--- src/rtl/deserializer_if.sv ---
// deserializer_if: serial bit stream in, valid/ready parallel word out.
//   serial_in/serial_valid : bit stream from the serializer (LSB first)
//   data_out/out_valid/out_ready : one-entry output register handshake
//   overrun/clear_overrun  : sticky dropped-word flag and its clear
//   frame_error            : abort pulse, present only with DESER_FRAME_ERR_EN
interface deserializer_if #(parameter int DATA_WIDTH = 8);
  logic serial_in;
  logic serial_valid;
  logic [DATA_WIDTH-1:0] data_out;
  logic out_valid;
  logic out_ready;
  logic overrun;
  logic clear_overrun;
`ifdef DESER_FRAME_ERR_EN
  logic frame_error;
`endif
  modport master (
    output serial_in, serial_valid, out_ready, clear_overrun,
`ifdef DESER_FRAME_ERR_EN
    input frame_error,
`endif
    input data_out, out_valid, overrun
  );
  modport slave (
    input serial_in, serial_valid, out_ready, clear_overrun,
`ifdef DESER_FRAME_ERR_EN
    output frame_error,
`endif
    output data_out, out_valid, overrun
  );
endinterface

--- src/rtl/deserializer.sv ---
// deserializer: reassembles an LSB-first bit stream into words held in a one-entry valid/ready register.
//   clock, reset : rising-edge clock, asynchronous active-high reset
//   bus (slave)  : serial_in/serial_valid in, data_out/out_valid/out_ready out,
//                  overrun/clear_overrun, frame_error when DESER_FRAME_ERR_EN is defined
module deserializer #(
  parameter int DATA_WIDTH = 8
) (
  input logic clock,
  input logic reset,
  deserializer_if.slave bus
);
  function automatic int clog2(input int v);
    int r;
    r = 0;
    for (int x = v - 1; x > 0; x = x >> 1) r++;
    return r;
  endfunction
  localparam int COUNTER_SIZE = clog2(DATA_WIDTH) + 1;
  // The oldest bit leaves the shifter before it is ever read, so only the upper W-1 bits are stored.
  logic [DATA_WIDTH-2:0] shift_reg;
  logic [DATA_WIDTH-1:0] next_word;
  logic [COUNTER_SIZE-1:0] bit_count;
  logic last, complete, pop;
  assign next_word = {bus.serial_in, shift_reg};
  assign last = bit_count == COUNTER_SIZE'(DATA_WIDTH - 1);
  assign complete = bus.serial_valid && last;
  assign pop = bus.out_valid && bus.out_ready;
  always_ff @(posedge clock or posedge reset) begin
    if (reset) begin
      shift_reg <= '0;
      bit_count <= '0;
      bus.data_out <= '0;
      bus.out_valid <= 1'b0;
      bus.overrun <= 1'b0;
`ifdef DESER_FRAME_ERR_EN
      bus.frame_error <= 1'b0;
`endif
    end else begin
      shift_reg <= bus.serial_valid ? next_word[DATA_WIDTH-1:1] : shift_reg;
      // A low strobe in mid-frame discards the partial word; in idle it is a no-op either way.
      bit_count <= (bus.serial_valid && !last) ? bit_count + 1'b1 : '0;
      if (complete && (!bus.out_valid || pop)) begin
        bus.data_out <= next_word;
        bus.out_valid <= 1'b1;
      end else if (pop) begin
        bus.out_valid <= 1'b0;
      end
      bus.overrun <= (complete && bus.out_valid && !pop) || (bus.overrun && !bus.clear_overrun);
`ifdef DESER_FRAME_ERR_EN
      bus.frame_error <= !bus.serial_valid && bit_count != '0;
`endif
    end
  end
endmodule
--- src/flat_wrapper.sv ---
// flat-port wrapper written by rule: the top's interface ports become plain ports
module deserializer_flat 
#(
  parameter int DATA_WIDTH = 8
)
  (clock, reset, bus_serial_in, bus_serial_valid, bus_out_ready, bus_clear_overrun, bus_data_out, bus_out_valid, bus_overrun);
  deserializer_if #(.DATA_WIDTH(DATA_WIDTH)) bus_i ();
  input logic clock;
  input logic reset;
  input wire logic [$bits(bus_i.serial_in)-1:0] bus_serial_in;
  input wire logic [$bits(bus_i.serial_valid)-1:0] bus_serial_valid;
  input wire logic [$bits(bus_i.out_ready)-1:0] bus_out_ready;
  input wire logic [$bits(bus_i.clear_overrun)-1:0] bus_clear_overrun;
  output wire logic [$bits(bus_i.data_out)-1:0] bus_data_out;
  output wire logic [$bits(bus_i.out_valid)-1:0] bus_out_valid;
  output wire logic [$bits(bus_i.overrun)-1:0] bus_overrun;
  assign bus_i.serial_in = bus_serial_in;
  assign bus_i.serial_valid = bus_serial_valid;
  assign bus_i.out_ready = bus_out_ready;
  assign bus_i.clear_overrun = bus_clear_overrun;
  assign bus_data_out = bus_i.data_out;
  assign bus_out_valid = bus_i.out_valid;
  assign bus_overrun = bus_i.overrun;
  deserializer #(.DATA_WIDTH(DATA_WIDTH)) u_core (.clock(clock), .reset(reset), .bus(bus_i));
endmodule
--- config.mk ---
export PLATFORM = asap7
export DESIGN_NAME = deserializer_flat
export DESIGN_NICKNAME = d
export VERILOG_FILES = /design/src/rtl/deserializer_if.sv /design/src/rtl/deserializer.sv /design/src/flat_wrapper.sv
export SDC_FILE = /design/constraint.sdc
export NUM_CORES = 1
export LEC_CHECK = 0
export ABC_AREA = 1
export BUFFER_PORTS_ARGS = -buffer_cell BUFx2_ASAP7_75t_R
export CAP_MARGIN = 20
export CORE_ASPECT_RATIO = 1.2
export CORE_MARGIN = 1.5
export CORE_UTILIZATION = 60
export CORNER = BC
export CTS_BUF_LIST = BUFx4_ASAP7_75t_R BUFx8_ASAP7_75t_R BUFx16f_ASAP7_75t_R
export DETAILED_ROUTE_END_ITERATION = 7
export PLACE_DENSITY = 0.81
export SLEW_MARGIN = 25
export SYNTH_ARGS = -nofsm -noshare
export SYNTH_HDL_FRONTEND = slang
export SYNTH_SLANG_ARGS = --single-unit
--- constraint.sdc ---
# times in ps, capacitances in fF
create_clock -name clock -period 290 [get_ports clock]
set_input_delay 14.5 -clock clock [delete_from_list [all_inputs] [get_ports clock]]
set_output_delay 14.5 -clock clock [all_outputs]
set_load 5 [all_outputs]
==> results of run 1 <==
## where the power goes
group	internal (mW)	switching, mW	leakage, nW	total (mW)
sequential	0.0826	0.00580	2.21	0.0884
clock	0.0330	0.0314	0.304	0.0644
combinational	0.0136	0.0260	5.51	0.0396
total	0.129	0.0631	8.02	0.192
## how the worst max path moves through the flow
stage                        start                     end  slack [ps]
6_report       u_core.bit_count[0]  u_core.bus.data_out[1]         145
3_3_place_gp   u_core.bit_count[0]  u_core.bus.data_out[1]         150
5_1_grt        u_core.bit_count[0]  u_core.bus.data_out[1]         139
2_1_floorplan  u_core.bit_count[0]  u_core.bus.data_out[0]         155
4_1_cts        u_core.bit_count[0]  u_core.bus.data_out[1]         146
3_5_place_dp   u_core.bit_count[0]  u_core.bus.data_out[1]         149
## kinds of logic after synthesis
group,Yosys count,share of synthesized area (%)
AOI/OAI and AO/OA,16,11.1
buffers and inverters,25,8.52
DFF,21,52.3
other,1,0.287
and+or+nand+nor,36,27.8
## metal layers
metal | vias to the layer above | part of all wire (%) | track usage (%)
M5 | 0 | 3.8 | 2.07
M3 | 46 | 51 | 9.64
M4 | 13 | 6.7 | 1.40
M6 | 0 | 0 | 0
M2 | 471 | 38 | 9.53
M7 | - | 0 | 0
M1 | 357 | - | -
## stage by stage
stage	setup slack [ps]	instance area, sq um	instances	hold slack, ps	total power [mW]
2_1_floorplan	155	16.1	119	9.39	0.122
3_3_place_gp	150	18.1	170	21.9	0.128
3_5_place_dp	149	18.1	170	22.4	0.129
4_1_cts	146	18.7	177	2.14	0.193
5_1_grt	139	18.7	177	1.61	0.200
6_report	145	18.7	177	2.34	0.192
## layout make-up
| cell class | count | area [sq um] |
|---|---|---|
| Sequential cell | 21 | 7.96 |
| Multi-Input combinational cell | 52 | 5.92 |
| Fill cell | 121 | 4.56 |
| Timing Repair Buffer | 18 | 1.31 |
| Tap cell | 38 | 1.11 |
| Inverter | 23 | 1.08 |
| Tie cell | 21 | 0.919 |
| Clock buffer | 4 | 0.408 |
## critical path: stages (launching register included)
cell         delay, ps
DFFASRHQNx1         53
NOR2x2              20
NAND3x2             32
OAI21x1             12
NAND2x1             11
## cell usage in the layout (no fill, tap or decap), drive strengths merged
cell type  instances
OAI22              1
AND2               2
NOR2              10
AO21               7
OAI21              8
TIEHI             21
BUF               22
NAND3              9
INV               23
AND3               3
DFFASRHQN         21
NAND2             12
## what timing repair did
action                    4_1_cts  5_1_grt
hold endpoints to repair        3        0
hold buffers                    3        0
setup buffers                   0        0
gates resized for setup         0        0
==> impl_metrics.json, run 1 <==
{
  "end_kind": "register",
  "worstHoldStart": "bus_serial_in",
  "rr_startpoint": "u_core.bit_count[0]",
  "insertion_delay_ps": 38,
  "cts.path.max_buffers": 2,
  "gp_congestion": 0.489,
  "ys_types": 19,
  "initial_core_util_pct": 65.4,
  "synthTopCellsByCount": "21 x DFFASRHQNx1, 21 x INVx1, 11 x NAND2x1",
  "slew_viol_final": 0,
  "synth_top_area_cell": "DFFASRHQNx1",
  "powerDensity_nw_per_um2": 10300,
  "routed_wl_um": 209,
  "crit_fanout": 10,
  "worst_pin_slew_ps": 122,
  "r2r_setup_slack_ps": 145,
  "wl_per_cell_um": 1.18,
  "status": "completed",
  "first_global_vias": 920,
  "cap_violations": 0,
  "rsz0062_at_grt": "no",
  "netlist_instances": 99,
  "syn_area_per_cell_sq_um": 0.154,
  "portBuffers": 15,
  "grt_pass1_wl_um": 381,
  "cp.arrival_ps": 171,
  "vias": 887,
  "drt-m2-wl_um": 79,
  "cts_made_buffers": 3,
  "finalHoldViolations": 0,
  "drt-initial-drc-count": 23,
  "wl_m3_um": 107,
  "max_freq_mhz": 6880,
  "synthesis.area_sq_um": 15.2,
  "critPathRequiredTime_ps": 315,
  "drc_errors": 0,
  "route.m4.wl_um": 14,
  "drtAntennaViolNets": 0,
  "reg2reg_depth": 4,
  "antenna_cells": 0,
  "min_to": "u_core.shift_reg[6]",
  "vias_per_cell": 5.01,
  "whs_path_depth": 3,
  "cts_tree": "built",
  "core_sq_um": 23.3,
  "vdd_drop_max_uv": 4950,
  "start_kind": "register",
  "io_pins": 16,
  "grt_max_degree": 22,
  "hold_class": "input pin to register",
  "nets": 146,
  "ys_ff_latch": 21,
  "ys.flop_type": "DFFASRHQNx1",
  "clkTransAtPathRegs_ps": 16,
  "maxSlewHeadroom_pct": 61.8,
  "first_pass_iters": 2,
  "yosys_warnings": 1,
  "final_layout_size_suffix_gt1_share_pct": 22.3,
  "yosysTopAreaCellShare_pct": 52.3,
  "finalSetupViolCount": 0,
  "layout_min_cycle_time_ps": 145,
  "fin_setup_tns_ps": 0,
  "die_h_um": 8.52,
  "die_area_sq_um": 64.7,
  "finalCritPeriodShare_pct": 50.1,
  "rows": 19,
  "post-dp-hpwl_um": 167,
  "critPathKind": "register to register",
  "final.setup_skew_ps": 1.53,
  "clock-root-buffer": "BUFx4",
  "h-tree-depth": 1,
  "synth_area_leaders": "DFFASRHQNx1 52%, NAND3x1 8.4%, NAND2x1 6.3%, OAI21x1 6.1%, INVx1 6.0%",
  "largest_reg_flops": 8,
  "async_reset_ff_share_pct": 100,
  "clock_sinks": 21,
  "die_w_um": 7.60,
  "p_leak_nw": 8.02,
  "timing.rr.end": "u_core.bus.data_out[1]",
  "final_core_util_pct": 80.4,
  "grt_overflow": 0,
  "area_delta_synth_final_pct": 22.9,
  "seq_area_frac_synth_pct": 52.3,
  "track_usage_pct": 4.63
}
(Power assumes the default switching activity.)
==> run 2: changes to the inputs <==
--- a/config.mk
+++ b/config.mk
@@ -5,16 +5,16 @@
 export SDC_FILE = /design/constraint.sdc
 export NUM_CORES = 1
 export LEC_CHECK = 0
-export ABC_AREA = 1
+export ABC_AREA = 0
 export BUFFER_PORTS_ARGS = -buffer_cell BUFx2_ASAP7_75t_R
 export CAP_MARGIN = 20
 export CORE_ASPECT_RATIO = 1.2
 export CORE_MARGIN = 1.5
-export CORE_UTILIZATION = 60
+export CORE_UTILIZATION = 55
 export CORNER = BC
 export CTS_BUF_LIST = BUFx4_ASAP7_75t_R BUFx8_ASAP7_75t_R BUFx16f_ASAP7_75t_R
 export DETAILED_ROUTE_END_ITERATION = 7
-export PLACE_DENSITY = 0.81
+export PLACE_DENSITY = 0.76
 export SLEW_MARGIN = 25
 export SYNTH_ARGS = -nofsm -noshare
 export SYNTH_HDL_FRONTEND = slang
==> constraint.sdc (replaced) <==
# times in ps, capacitances in fF
create_clock -name clock -period 140 [get_ports clock]
set_input_delay 7 -clock clock [delete_from_list [all_inputs] [get_ports clock]]
set_output_delay 7 -clock clock [all_outputs]
set_load 5 [all_outputs]
==> impl_metrics.json, run 2 <==
{
  "status": "completed",
  "async_reset_ff_share_pct": 100,
  "die_w_um": 7.54,
  "io_pins": 16,
  "initial_core_util_pct": 59.2,
  "finalCritPeriodShare_pct": 97.7,
  "cts_tree": "built",
  "finalSetupViolCount": 0,
  "yosys_warnings": 1,
  "first_global_vias": 857,
  "synthTopCellsByCount": "21 x DFFASRHQNx1, 19 x INVx1, 14 x OA21x2",
  "cap_violations": 0,
  "syn_area_per_cell_sq_um": 0.155,
  "rows": 19,
  "antenna_cells": 0,
  "cts.path.max_buffers": 2,
  "critPathRequiredTime_ps": 166,
  "power.internal_uw": 315,
  "r2r_setup_slack_ps": 3,
  "vias": 893,
  "drc_errors": 0,
  "pwr-share-clk_pct": 26.2,
  "insertion_delay_ps": 39,
  "vdd_drop_max_uv": 8880,
  "clock_sinks": 21,
  "powerDensity_nw_per_um2": 26000,
  "slew_viol_final": 0,
  "start_kind": "register",
  "netlist_instances": 88,
  "die_h_um": 8.45,
  "fill_cells": 108,
  "synthesis.area_sq_um": 13.6,
  "first_pass_iters": 2,
  "track_usage_pct": 4.32,
  "grt_overflow": 0,
  "critPathKind": "register to register",
  "largest_reg_flops": 8,
  "clock-root-buffer": "BUFx4",
  "cts_made_buffers": 3,
  "post-synth-top-count-cell": "DFFASRHQNx1",
  "drt-m2-wl_um": 74,
  "end_kind": "register",
  "place_ws_ps": 6.11,
  "stdcell_area_sq_um": 17.9,
  "p_seq_share_pct": 46.0,
  "route.m4.wl_um": 14,
  "post-dp-hpwl_um": 163,
  "cts_resized": 0,
  "seq_area_frac_synth_pct": 58.5,
  "fin_setup_tns_ps": 0,
  "crit_fanout": 8,
  "p_leak_nw": 8.35,
  "layout_commonest_cell": "BUFx2",
  "sw_frac_of_total_pct": 32.3,
  "grt_max_degree": 22,
  "wl_per_cell_um": 1.16,
  "p_sw_uw": 150,
  "die_area_sq_um": 63.7,
  "synth_area_leaders": "DFFASRHQNx1 59%, OA21x2 11%, INVx1 6.1%, NAND2x1 5.1%, AO21x1 4.5%",
  "drt-initial-drc-count": 31,
  "mostFrequentLayoutCells": "24 x BUFx2, 21 x DFFASRHQNx1, 21 x TIEHIx1",
  "h-tree-depth": 1,
  "routed_wl_um": 206,
  "synth_top_area_cell": "DFFASRHQNx1",
  "combPwrFrac_pct": 27.8,
  "final.setup_skew_ps": 1.83,
  "final_layout_size_suffix_gt1_share_pct": 38.8,
  "worst_pin_slew_ps": 123,
  "vias_per_cell": 5.05,
  "portBuffers": 15,
  "nets": 146,
  "placed_cells": 164,
  "ys_ff_latch": 21,
  "clkTransAtPathRegs_ps": 17,
  "core_sq_um": 23.0,
  "wl_m3_um": 105,
  "ys.flop_type": "DFFASRHQNx1",
  "area_delta_synth_final_pct": 31.3,
  "gp_congestion": 0.487,
  "ys_types": 19,
  "finalHoldViolations": 0,
  "rsz0062_at_grt": "no",
  "placed_cell_area_sq_um": 16.8,
  "max_freq_mhz": 7310,
  "worst_slack_ps": 3.25,
  "layout_min_cycle_time_ps": 137,
  "drtAntennaViolNets": 0,
  "cp.arrival_ps": 163,
  "grt_pass1_wl_um": 359,
  "finalNonFillerCells": 177,
  "hold_class": "input pin to register",
  "yosysTopAreaCellShare_pct": 58.5,
  "postCtsSetupRepairBufs": 0,
  "maxSlewHeadroom_pct": 61.6
}
[run 2: final cells by class]
class | count | area, sq um | share of cell area [%]
Sequential cell | 21 | 7.96 | 44.6
Inverter | 19 | 0.831 | 4.65
Timing Repair Buffer | 30 | 2.27 | 12.7
Clock buffer | 3 | 0.306 | 1.71
Tie cell | 21 | 0.919 | 5.14
Tap cell | 38 | 1.11 | 6.20
Multi-Input combinational cell | 44 | 4.40 | 24.7
Clock inverter | 1 | 0.0583 | 0.327
[run 2: worst max-delay path, stage by stage, from the launching register on]
cell         delay [ps]
DFFASRHQNx1          53
NOR3x1               19
BUFx3                21
AO21x1               14
OA21x2               16
[run 2: per-stage QoR]
| stage | util, % | total power, mW | hold WS [ps] |
|---|---|---|---|
| after global routing | 77.7 | 0.482 | 5.36 |
| after global placement | 73.2 | 0.342 | 13.4 |
| after detailed placement | 73.2 | 0.344 | 13.4 |
| after CTS | 77.7 | 0.467 | 4.78 |
| after floorplan | - | 0.317 | 1.11 |
| final | 77.7 | 0.465 | 5.03 |
[run 2: power by group through the flow]
stage               Combinational [mW]  Clock (mW)  Sequential, mW
CTS                              0.130       0.123           0.214
global placement                 0.123           0           0.219
global route                     0.135       0.132           0.215
finish                           0.129       0.122           0.214
detailed placement               0.124           0           0.219
floorplan                       0.0979           0           0.219
[run 2: repair_timing]
item | 4_1_cts | 5_1_grt
hold endpoints to repair | 25 | 0
hold buffers | 9 | 0
setup endpoints to repair | 0 | 0
[run 2: worst paths after layout]
check / startpoint / end / cells after the start
max: u_core.bit_count[2] / u_core.bus.data_out[3] / 4
min: bus_clear_overrun / u_core.bus.overrun / 5
max reg2reg: u_core.bit_count[2] / u_core.bus.data_out[3] / 4
min reg2reg: u_core.bus.overrun / u_core.bus.overrun / 1
max in group asynchronous: reset / u_core.bus.data_out[7] / 3
min in group asynchronous: reset / u_core.bus.overrun / 3
[run 2: logic make-up (layout without fill, tap and decap cells)]
kind of cell / count (synthesis) / in the layout / synth area share (%)
xor gates and xnor gates: 1 / 1 / 1.18
and+or+nand+nor: 18 / 18 / 12.5
DFF: 21 / 21 / 58.5
other: 1 / 21 / 0.322
buffers and inverters: 22 / 53 / 8.79
AOI/OAI and AO/OA: 25 / 25 / 18.6
[run 2: routing by layer]
metal	vias up	track usage, %	share of wire, %
M1	354	-	-
M2	479	8.38	36
M3	47	9.40	51
M4	13	1.15	6.8
M5	0	2.09	5.3
M6	0	0	0
M7	-	0	0
==> run 3: changes to the inputs <==
--- a/config.mk
+++ b/config.mk
@@ -15,6 +15,7 @@
 export CTS_BUF_LIST = BUFx4_ASAP7_75t_R BUFx8_ASAP7_75t_R BUFx16f_ASAP7_75t_R
 export DETAILED_ROUTE_END_ITERATION = 7
 export PLACE_DENSITY = 0.76
+export SETUP_SLACK_MARGIN = 15.0
 export SLEW_MARGIN = 25
 export SYNTH_ARGS = -nofsm -noshare
 export SYNTH_HDL_FRONTEND = slang
==> impl_metrics.json, run 3 (same netlist as run 2, synthesis figures left out) <==
{
  "grt_max_degree": 22,
  "stdcell_area_sq_um": 18.3,
  "insertion_delay_ps": 39,
  "h-tree-depth": 1,
  "start_kind": "register",
  "wl_m3_um": 122,
  "maxSlewHeadroom_pct": 61.2,
  "crit_buf_inv": 1,
  "use_m4_pct": 1.09,
  "hold_class": "input pin to register",
  "pwr-share-clk_pct": 28.0,
  "use_m3_pct": 10.9,
  "die_h_um": 8.45,
  "finalHoldViolations": 0,
  "critPathKind": "register to register",
  "critPathRequiredTime_ps": 166,
  "mostFrequentLayoutCells": "23 x BUFx2, 21 x DFFASRHQNx1, 21 x TIEHIx1",
  "first_pass_iters": 2,
  "area_delta_synth_final_pct": 34.8,
  "clkTransAtPathRegs_ps": 17,
  "finalSetupViolCount": 0,
  "fill_cells": 105,
  "final.setup_skew_ps": 1.95,
  "die_area_sq_um": 63.7,
  "status": "completed",
  "combPwrFrac_pct": 27.5,
  "wl_per_cell_um": 1.29,
  "vias_per_cell": 5.03,
  "vdd_drop_max_uv": 11200,
  "io_pins": 16,
  "placed_cell_area_sq_um": 16.9,
  "power.internal_uw": 331,
  "antenna_cells": 0,
  "end_kind": "register",
  "layout_min_cycle_time_ps": 136,
  "cts.path.max_buffers": 2,
  "clock_sinks": 21,
  "nets": 150,
  "path_cells": "NOR3x1 -> BUFx3 -> AO21x1 -> OA21x2",
  "p_leak_nw": 8.98,
  "initial_core_util_pct": 59.2,
  "portBuffers": 15,
  "cts_made_buffers": 3,
  "route.m4.wl_um": 16,
  "cap_violations": 0,
  "cpLargestDelayFamily": "flip-flops",
  "max_stage_delay_ps": 51,
  "m2_usage_pct": 8.68,
  "vias": 911,
  "grt_overflow": 0,
  "p_sw_uw": 150,
  "busiest_layer": "M3",
  "routed_wl_um": 234,
  "worst_slack_ps": 4.11,
  "rows": 19,
  "layout_commonest_cell": "BUFx2",
  "drtAntennaViolNets": 0,
  "sw_frac_of_total_pct": 31.2,
  "max_freq_mhz": 7360,
  "largest_reg_flops": 8,
  "fin_setup_tns_ps": 0,
  "crit_fanout": 8,
  "clock-root-buffer": "BUFx4",
  "core_sq_um": 23.0,
  "grt_pass1_wl_um": 399,
  "crit_slowest_cell": "DFFASRHQNx1",
  "place_ws_ps": 4.68,
  "slew_viol_final": 0,
  "gp_congestion": 0.480,
  "track_usage_pct": 4.89,
  "final_layout_size_suffix_gt1_share_pct": 41.3,
  "die_w_um": 7.54,
  "post-dp-hpwl_um": 174,
  "powerDensity_nw_per_um2": 26300,
  "drt-initial-drc-count": 35,
  "drc_errors": 0,
  "finalCritPeriodShare_pct": 97.1,
  "p_seq_share_pct": 44.5,
  "first_global_vias": 967,
  "cp.arrival_ps": 162,
  "rsz0062_at_grt": "yes",
  "cts_tree": "built",
  "worst_pin_slew_ps": 124,
  "drt-m2-wl_um": 77
}
run 3: worst reg2reg max path: stages (launching register included):
cell and delay, ps:
DFFASRHQNx1 51, NOR3x1 19, BUFx3 22, AO21x1 16, OA21x2 16
run 3: what timing repair did:
action                     in CTS  in global routing
resized for setup               4                  0
hold endpoints to repair       27                  0
setup buffers                   2                  1
pin swaps                       2                  3
hold buffers                    9                  0
setup endpoints to repair      11                 12
run 3: final timing paths:
kind                                        startpoint                endpoint  slack, ps  cells past startpoint
max in group asynchronous                        reset  u_core.bus.data_out[7]        111                      3
min in group asynchronous                        reset      u_core.bus.overrun          7                      3
worst max register to register     u_core.bit_count[2]  u_core.bus.data_out[0]          4                      4
worst min register to register  u_core.bus.data_out[6]  u_core.bus.data_out[6]         40                      1
worst max-delay path               u_core.bit_count[2]  u_core.bus.data_out[0]          4                      4
worst min-delay path                 bus_clear_overrun      u_core.bus.overrun          5                      5
run 3: routing by layer:
metal / vias up / part of all wire, %
M1: 362 / -
M2: 483 / 33
M3: 53 / 52
M4: 13 / 6.8
M5: 0 / 7.7
M6: 0 / 0
M7: - / 0
run 3: layout make-up:
class	count	area (sq um)	area share [%]
inverters	19	0.846	4.61
well taps	38	1.11	6.04
multi-input cells	44	4.40	24.0
repair buffers	34	2.70	14.7
flip-flops and latches	21	7.96	43.4
clock buffers	4	0.408	2.23
tie cells	21	0.919	5.01
run 3: power groups by stage:
stage / registers [mW] / logic [mW] / clock network, mW
finish: 0.214 / 0.133 / 0.135
global route: 0.216 / 0.139 / 0.144
CTS: 0.215 / 0.133 / 0.136
detailed placement: 0.219 / 0.125 / 0
global placement: 0.219 / 0.124 / 0
floorplan: 0.219 / 0.0979 / 0
run 3: per-stage QoR:
step                hold slack (ps)  instances  power, mW  utilization, %
detailed placement             13.3        165      0.344            73.6
global placement               13.4        165      0.343            73.6
floorplan                      1.11        108      0.317               -
finish                         5.12        181      0.482            79.8
CTS                            4.71        180      0.483            79.4
global route                   4.88        181      0.499            79.8
